[config.mk]
export PLATFORM = ihp-sg13g2
export DESIGN_NAME = btn_sync_edge
export DESIGN_NICKNAME = d
export VERILOG_FILES = /design/src/rtl/btn_sync_edge.sv
export SDC_FILE = /design/constraint.sdc
export NUM_CORES = 1
export LEC_CHECK = 0
export BUFFER_PORTS_ARGS = -buffer_cell sg13g2_buf_2
export CORE_AREA = 30 30 93 96
export DETAILED_ROUTE_END_ITERATION = 8
export DIE_AREA = 0 0 123 126
export PLACE_DENSITY_LB_ADDON = 0.08
export SYNTH_ARGS = -nofsm -noshare
export SYNTH_HDL_FRONTEND = slang
export SYNTH_SLANG_ARGS = --single-unit
[constraint.sdc]
create_clock -name clk_i -period 0.8 [get_ports clk_i]
set_input_delay 0.08 -clock clk_i [delete_from_list [all_inputs] [get_ports clk_i]]
set_output_delay 0.08 -clock clk_i [all_outputs]
set_load 0.01 [all_outputs]
[src/rtl/btn_sync_edge.sv]
// Two-flop synchronizer for the raw buttons plus an "any press" rising-edge
// detector on the synchronized vector.
module btn_sync_edge #(
  parameter int unsigned W = 4
) (
  input  logic         clk_i,
  input  logic         rst_ni,
  input  logic [W-1:0] btn_i,
  output logic [W-1:0] btn_s_o,
  output logic         press_o
);

  logic [W-1:0] meta_q;
  logic [W-1:0] sync_q;
  logic [W-1:0] prev_q;

  always_ff @(posedge clk_i or negedge rst_ni) begin
    if (!rst_ni) begin
      meta_q <= '0;
      sync_q <= '0;
      prev_q <= '0;
    end else begin
      meta_q <= btn_i;
      sync_q <= meta_q;
      prev_q <= sync_q;
    end
  end

  // Only a transition from all-released to something-pressed counts as a press.
  assign btn_s_o = sync_q;
  assign press_o = (sync_q != '0) && (prev_q == '0);

endmodule

==> results of run 1 <==
-- stage by stage --
stage,instance area [um^2],util [%]
final,833,20.8
after global routing,833,20.8
after CTS,833,20.8
after detailed placement,729,18.2
after global placement,729,18.2
after floorplan,630,-
-- what timing repair did --
action                                  4_1_cts  5_1_grt
resized for setup                             1        0
hold endpoints to repair                      4        0
hold buffers                                  4        0
endpoints found under the setup margin        1        1
-- flip-flops by register name (all words and copies together) (netlist names) --
name,count
btn_s_o,4
prev_q,4
meta_q,4
-- area by class of cell --
class | count | area share (%)
multi-input cells | 3 | 6.32
clock buffers | 3 | 3.27
repair buffers | 15 | 19.8
flip-flops and latches | 12 | 70.6
-- logic make-up (layout without fill, tap and decap cells) --
kind of cell / count (synthesis) / count (layout) / share of synthesized area (%)
DFF: 12 / 12 / 93.4
and+or+nand+nor: 3 / 3 / 6.63
buffers and inverters: 0 / 18 / 0
-- path summary, 6_finish.rpt --
| kind | slack, ns | cells past startpoint | to | start |
|---|---|---|---|---|
| min reg2reg | 0.20 | 0 | btn_s_o[0]$_DFF_PN0_ | meta_q[0]$_DFF_PN0_ |
| max reg2reg | 0.46 | 0 | prev_q[1]$_DFF_PN0_ | btn_s_o[1]$_DFF_PN0_ |
| max | 0.02 | 3 | press_o | prev_q[2]$_DFF_PN0_ |
| min | 0.13 | 1 | meta_q[2]$_DFF_PN0_ | rst_ni |
| max in group asynchronous | 0.49 | 2 | prev_q[1]$_DFF_PN0_ | rst_ni |
| min in group clk_i | 0.20 | 0 | btn_s_o[0]$_DFF_PN0_ | meta_q[0]$_DFF_PN0_ |
-- power by group through the flow --
stage | clock network (mW) | logic [mW] | registers, mW
floorplan | 0 | 0.00203 | 0.835
global placement | 0 | 0.0296 | 0.834
detailed placement | 0 | 0.0301 | 0.834
CTS | 0.200 | 0.0419 | 0.822
global route | 0.228 | 0.0445 | 0.822
finish | 0.190 | 0.0411 | 0.823
-- metal layers --
layer | share of wire [%] | track usage, % | up-vias | wire length [um]
Metal1 | - | - | 98 | -
Metal2 | 57 | 2.75 | 73 | 584
Metal3 | 43 | 1.82 | 0 | 437
Metal4 | 0 | 0 | 0 | 0
Metal5 | 0 | 0 | - | 0
-- cells in the final DEF (no fill, tap or decap), drive strengths merged --
master / Yosys / layout
buf: 0 / 14
dlygate4sd3: 0 / 4
nor4: 2 / 2
dfrbpq: 12 / 12
nor2b: 1 / 1
==> metrics, run 1 <==
status=finished clean; Int Power=between 0.9 and 1 mW; Peak VDD IR=0.00298 V; DR pass1 iterations=3; placed insts=26; Die Span Y=about 130 um; Final Hold Viols=0; sequential-to-total area share from yosys stat=93.4%; max-slew violations=0; count leader, synth=dfrbpq_1; worst min path class=input port to asynchronous set/reset pin; post-synth top area share=93.4%; initial antenna violation count=0; Multi-input gate area=52.6 um^2; critical path cell sequence=nor4_2 > nor2b_1 > buf_2; clk slew on worst S/H paths=approximately 0.060 ns; top cells by count, synth=12 x dfrbpq_1, 1 x nor2b_1, 1 x nor4_1, 1 x nor4_2; vias in the first global route=196; count of input and output buffers=10; CTS sink count=12; ratio of cells with drive above 1 in the final layout=48.5%; FP Rows=17; Mapped Area=630 um^2; hold_ws=0.125 ns; biggest area consumer among synthesized cells=dfrbpq_1; CP Class=flip-flop to output port; Slew HR=95.9%; CTS tree=built; Die W=123 um; fin crit period=0.775 ns; via count=171; Via density=5.18; pwr/cell area=1270 nW/um^2; Comb power frac=between 3 and 4%; Synth Register Bits=12; Initial DRC Count=8; Tot Pwr=1.05 mW; Top FF cell, synth=dfrbpq_1; die area=15500 um^2; Synth cell types=4; Post-Syn Nets=21; CP max FO=1; FF/Latch Area=588 um^2; largest net degree at the start of global routing=8; gr ovfl total=0; CP Capture Type=output port; fmax=roughly 1300 MHz; ant diodes=0; core area=4010 um^2; switching pwr=approximately 0.14 mW; routed wire length=1.02 mm; cts bufs inserted=3; Sequential Power Share=78.1%; number of I/O pins=11; Final WS setup=0.0247 ns; P_leak=about 200 nW; Worst-Skew Late Latency=0.17 ns; Global Route Usage Sum=1.11%; Max clock buf depth=2; Non-Filler Instances=33; DP HPWL=798 um; Buf+Inv Stages, Crit Path=1; pre-CTS WS=0.209 ns; Crit path largest cell delay=0.19 ns; Post-Synthesis Cells=15; RSZ-0062 raised after global routing=true; clock power share=18.0%; Yosys Warn Count=1; WL per Instance=30.9 um; max-cap viol count=0; Root Driver=buf_2; setup TNS=0 ns; CP required=0.72 ns; WP data arrival=0.70 ns; # fillers=284; Nets=slightly above 40; switching share of power=13.2%; max-fanout violation count=0; Routability Congestion=0.485; synth top area cells=dfrbpq_1 93%, nor4_2 3.5%, nor4_1 1.7%; global-route wire length before repair=1.57 mm; setup bufs post-CTS=0; endpoints failing setup=0; Final ANT Viol Nets=0; synthesis-to-finish area growth=32.3%; Tcrit/Tclk final=96.9%; Fin Clk Skew=approximately 0.00087 ns; actual slew at the worst max-slew pin=0.104 ns; Well Taps=0; H-tree Lvls=1; syn_area_per_cell=about 42 um^2; DRC Markers=0; Top delay family on crit path=simple AND/OR/NAND/NOR gates; crit path max-delay cell type=dfrbpq_1; crit start category=flip-flop; Initial Util=15.7%
(Power assumes the default switching activity.)
==> inputs of run 2 (changes only) <==
--- a/config.mk
+++ b/config.mk
@@ -9,6 +9,7 @@
 export CORE_AREA = 30 30 93 96
 export DETAILED_ROUTE_END_ITERATION = 8
 export DIE_AREA = 0 0 123 126
+export GPL_TIMING_DRIVEN = 0
 export PLACE_DENSITY_LB_ADDON = 0.08
 export SYNTH_ARGS = -nofsm -noshare
 export SYNTH_HDL_FRONTEND = slang
==> run 2 against run 1 <==
Effect of this change: routed wire length shrank 8.6%; power decreased by 0.97%; highest routed layer unchanged; clock power is 5% lower; worst hold slack improved by 0.075 ns; critical path depth unchanged.
==> metrics, run 2 (synthesis gave the netlist of run 1 again) <==
CTS sink count=12 (unchanged); RSZ-0062 raised after global routing=true; Final ANT Viol Nets=0 (unchanged); crit start category=flip-flop; Initial Util=15.7% (unchanged); setup TNS=0 ns (unchanged); WP data arrival=0.68 ns (-0.02 ns); DP HPWL=771 um (-3.4%); number of I/O pins=11 (unchanged); Die Span Y=126 um (unchanged); count of input and output buffers=10 (unchanged); max-fanout violation count=0 (unchanged); Worst-Skew Late Latency=0.16 ns (about the same); worst min path class=flip-flop to flip-flop; pwr/cell area=1250 nW/um^2 (-1.6%); Via density=4.85 (-6.3%); Root Driver=buf_2; vias in the first global route=213 (+8.7%); global-route wire length before repair=1.48 mm (-5.9%); # fillers=275 (-3.2%); crit path max-delay cell type=dfrbpq_1; Max clock buf depth=2 (unchanged); WL per Instance=27.4 um (-11%); via count=165 (-3.5%); Slew HR=91.9% (-4.0 points); hold_ws=0.200 ns (+0.0749 ns); Die W=123 um (unchanged); gr ovfl total=0 (unchanged); commonest non-fill, non-tap cell in the layout=buf_2; synthesis-to-finish area growth=33.1%; Fin Clk Skew=0.000151 ns (-0.000716 ns); clk slew on worst S/H paths=0.06 ns (about the same); pre-CTS WS=0.216 ns (+0.00686 ns); DRC Markers=0 (unchanged); CP Class=flip-flop to output port; actual slew at the worst max-slew pin=0.204 ns (+0.0997 ns); Initial DRC Count=0 (-8); CP Capture Type=output port; cts bufs inserted=3 (unchanged); largest net degree at the start of global routing=9 (+1); Nets=42 (+2.4%); Crit path largest cell delay=0.19 ns (about the same); status=finished clean; Well Taps=0 (unchanged); Tcrit/Tclk final=94.8% (-2.1 points); ratio of cells with drive above 1 in the final layout=44.1% (-4.4 points); Final Hold Viols=0 (unchanged); die area=15500 um^2 (unchanged); CP required=0.72 ns (about the same); max-cap viol count=0 (unchanged); core area=4010 um^2 (unchanged); critical path cell sequence=nor4_2 > nor2b_1 > buf_2; endpoints failing setup=0 (unchanged); fmax=1320 MHz (+2.2%); initial antenna violation count=0 (unchanged); routed wire length=933 um (-8.6%); CTS tree=built; Final WS setup=0.0415 ns (+0.0167 ns); CP max FO=1 (unchanged); most frequent cells in the layout=13 x buf_2, 12 x dfrbpq_1, 4 x dlygate4sd3_1; setup bufs post-CTS=0 (unchanged); Peak VDD IR=0.00561 V (+88%); H-tree Lvls=1 (unchanged); fin crit period=0.759 ns (-0.0167 ns); P_leak=203 nW (+0.80%); FP Rows=17 (unchanged); ant diodes=0 (unchanged); max-slew violations=0 (unchanged); Core Util, Final=20.9% (+0.14 points); Routability Congestion=0.483 (-0.31%); DR pass1 iterations=1 (-2); Global Route Usage Sum=1.04% (-0.071 points)
==> run 2: changes by cell type in the layout (fill, tap and decap cells not counted), sizes merged <==
cell | previous run | this run
buf | 14 | 15
==> run 2: power by group <==
group | switching, mW | internal [mW] | total, mW
clock network | 0.105 | 0.0747 | 0.180
registers | 0.00808 | 0.815 | 0.823
logic | 0.0155 | 0.0251 | 0.0406
==> run 2: layout make-up <==
cell class / count / area, um^2 / area share [%]
clock buffers: 3 / 27.2 / 3.25
multi-input cells: 3 / 52.6 / 6.28
flip-flops and latches: 12 / 588 / 70.1
repair buffers: 16 / 171 / 20.3
==> run 2: metal layers <==
layer | vias up | wire length (um) | global-route usage [%]
Metal5 | - | 0 | 0
Metal4 | 0 | 0 | 0
Metal3 | 0 | 416 | 1.87
Metal2 | 64 | 516 | 2.36
Metal1 | 101 | - | -
==> run 2: worst max-delay path: cells and delay by family (launching register included) <==
family / cells / cell delay [ns]
simple gates: 2 / 0.24
flops: 1 / 0.19
buf+inv: 1 / 0.09
==> run 2: worst paths after layout <==
check | depth (start not counted) | from | slack (ns) | endpoint
hold / removal | 0 | meta_q[0]$_DFF_PN0_ | 0.20 | btn_s_o[0]$_DFF_PN0_
setup reg to reg | 0 | btn_s_o[0]$_DFF_PN0_ | 0.46 | prev_q[0]$_DFF_PN0_
max in group asynchronous | 2 | rst_ni | 0.46 | btn_s_o[1]$_DFF_PN0_
hold reg to reg | 0 | meta_q[0]$_DFF_PN0_ | 0.20 | btn_s_o[0]$_DFF_PN0_
setup / recovery | 3 | prev_q[2]$_DFF_PN0_ | 0.04 | press_o
min in group asynchronous | 2 | rst_ni | 0.21 | prev_q[2]$_DFF_PN0_
==> run 2: stage by stage <==
stage          cell area, um^2  power [mW]  std cells
4_1_cts                    827        1.05         34
3_5_place_dp               735       0.864         27
3_3_place_gp               720       0.862         25
5_1_grt                    838        1.08         34
2_1_floorplan              630       0.837         15
6_report                   838        1.04         34
==> run 2: repair_timing <==
| item | 4_1_cts | 5_1_grt |
|---|---|---|
| setup endpoints to repair | 0 | 1 |
| gates resized for setup | 0 | 1 |
| hold endpoints to repair | 4 | 0 |
| hold buffers | 4 | 0 |
==> inputs of run 3 (changes only) <==
--- a/config.mk
+++ b/config.mk
@@ -6,6 +6,8 @@
 export NUM_CORES = 1
 export LEC_CHECK = 0
 export BUFFER_PORTS_ARGS = -buffer_cell sg13g2_buf_2
+export CELL_PAD_IN_SITES_DETAIL_PLACEMENT = 1
+export CELL_PAD_IN_SITES_GLOBAL_PLACEMENT = 1
 export CORE_AREA = 30 30 93 96
 export DETAILED_ROUTE_END_ITERATION = 8
 export DIE_AREA = 0 0 123 126
==> run 3 against run 2 <==
Effect of this change: sequential share of layout area unchanged; sequential power about the same; via count fell by 3.0%; critical path type unchanged; largest cell class unchanged; largest power group unchanged.
==> metrics, run 3 (synthesis gave the netlist of run 1 again) <==
status=finished clean; RSZ-0062 raised after global routing=true; DR pass1 iterations=1 (unchanged); number of I/O pins=11 (unchanged); fin crit period=0.767 ns (+0.00866 ns); CTS tree=built; Comb power frac=3.9% (about the same); Final Hold Viols=0 (unchanged); global-route wire length before repair=1.49 mm (+0.95%); Max clock buf depth=2 (unchanged); vias in the first global route=204 (-4.2%); max-fanout violation count=0 (unchanged); actual slew at the worst max-slew pin=0.215 ns (+0.0118 ns); synthesis-to-finish area growth=33.1% (unchanged); via count=160 (-3.0%); FP Rows=17 (unchanged); max-cap viol count=0 (unchanged); worst min path class=flip-flop to flip-flop; Die Span Y=126 um (unchanged); pwr/cell area=1250 nW/um^2 (+0.10%); CTS sink count=12 (unchanged); switching share of power=12.4% (+0.099 points); Root Driver=buf_2; Int Power=0.915 mW (about the same); Final ANT Viol Nets=0 (unchanged); Global Route Usage Sum=1.03% (-0.013 points); setup bufs post-CTS=0 (unchanged); core area=4010 um^2 (unchanged); max-slew violations=0 (unchanged); CP Capture Type=output port; most frequent cells in the layout=13 x buf_2, 12 x dfrbpq_1, 4 x dlygate4sd3_1; CP Class=flip-flop to output port; clock power share=17.3% (about the same); CP max FO=1 (unchanged); die area=15500 um^2 (unchanged); Tcrit/Tclk final=95.9% (+1.1 points); Via density=4.71 (-3.0%); hold_ws=0.201 ns (+0.000544 ns); crit start category=flip-flop; count of input and output buffers=10 (unchanged); Core Util, Final=20.9% (unchanged); Peak VDD IR=0.00447 V (-20%); H-tree Lvls=1 (unchanged); switching pwr=0.130 mW (+0.91%); Worst Hold Launch=meta_q[0]$_DFF_PN0_; Die W=123 um (unchanged); Worst setup startpoint=prev_q[2]$_DFF_PN0_; cts bufs inserted=3 (unchanged); Initial Util=15.7% (unchanged); routed wire length=964 um (+3.3%); P_leak=201 nW (-1.4%); Well Taps=0 (unchanged); Slew HR=91.4% (-0.47 points); Nets=42 (unchanged); # fillers=285 (+3.6%); gr ovfl total=0 (unchanged); Placed Area=735 um^2 (unchanged); DP HPWL=811 um (+5.2%); cell area after layout=838 um^2 (unchanged); initial antenna violation count=0 (unchanged); flop2flop setup slack=0.47 ns (about the same); Worst-Skew Late Latency=0.16 ns (about the same); WL per Instance=28.4 um (+3.3%); Routability Congestion=0.482 (-0.39%); ratio of cells with drive above 1 in the final layout=44.1% (unchanged); largest net degree at the start of global routing=9 (unchanged); endpoints failing setup=0 (unchanged); ant diodes=0 (unchanged); Fin Clk Skew=0.000105 ns (-0.0000461 ns); fmax=1300 MHz (-1.1%); Initial DRC Count=0 (unchanged); commonest non-fill, non-tap cell in the layout=buf_2; reg2reg start=btn_s_o[3]$_DFF_PN0_; Sequential Power Share=78.7% (-0.2 points); CP required=0.72 ns (about the same); DRC Markers=0 (unchanged); WP data arrival=0.69 ns (about the same); clk slew on worst S/H paths=0.06 ns (about the same)
-- run 3: cell counts in the layout (fill, tap and decap cells not counted) --
Identical to the previous run, type by type.
-- run 3: layer usage --
layer | global-route usage (%) | wire length [um]
Metal3 | 1.85 | 451
Metal4 | 0 | 0
Metal2 | 2.33 | 512
Metal5 | 0 | 0
-- run 3: final cells by class --
type / instances / area [um^2] / area share (%)
clock buffers: 3 / 27.2 / 3.25
multi-input cells: 3 / 52.6 / 6.28
flip-flops and latches: 12 / 588 / 70.1
repair buffers: 16 / 171 / 20.3
-- run 3: worst paths after layout --
kind / endpoint / cells past startpoint
worst max-delay path: press_o / 3
min in group asynchronous: meta_q[3]$_DFF_PN0_ / 2
worst min-delay path: btn_s_o[0]$_DFF_PN0_ / 0
worst min register to register: btn_s_o[0]$_DFF_PN0_ / 0
max in group asynchronous: prev_q[0]$_DFF_PN0_ / 2
worst max register to register: prev_q[3]$_DFF_PN0_ / 0
-- run 3: through the flow --
stage               power (mW)  cells  setup WS (ns)  setup TNS, ns
floorplan                0.837     15          0.288              0
global placement         0.862     25          0.222              0
detailed placement       0.865     27          0.196              0
CTS                       1.06     34         0.0105              0
global route              1.08     34        -0.0306        -0.0306
finish                    1.05     34         0.0328              0
-- run 3: critical path, stage by stage (launching register included) --
cell,delay (ns)
dfrbpq_1,0.19
nor4_2,0.13
nor2b_1,0.12
buf_2,0.09
-- run 3: timing repair --
item                                    in CTS  in global routing
hold buffers                                 4                  0
endpoints found under the setup margin       1                  1
resized for setup                            1                  0
hold endpoints to repair                     4                  0
-- run 3: power by group through the flow --
| stage | registers, mW | logic (mW) | clock network [mW] |
|---|---|---|---|
| 2_1_floorplan | 0.835 | 0.00203 | 0 |
| 3_3_place_gp | 0.834 | 0.0282 | 0 |
| 3_5_place_dp | 0.834 | 0.0312 | 0 |
| 4_1_cts | 0.822 | 0.0430 | 0.192 |
| 5_1_grt | 0.823 | 0.0453 | 0.215 |
| 6_report | 0.823 | 0.0410 | 0.181 |
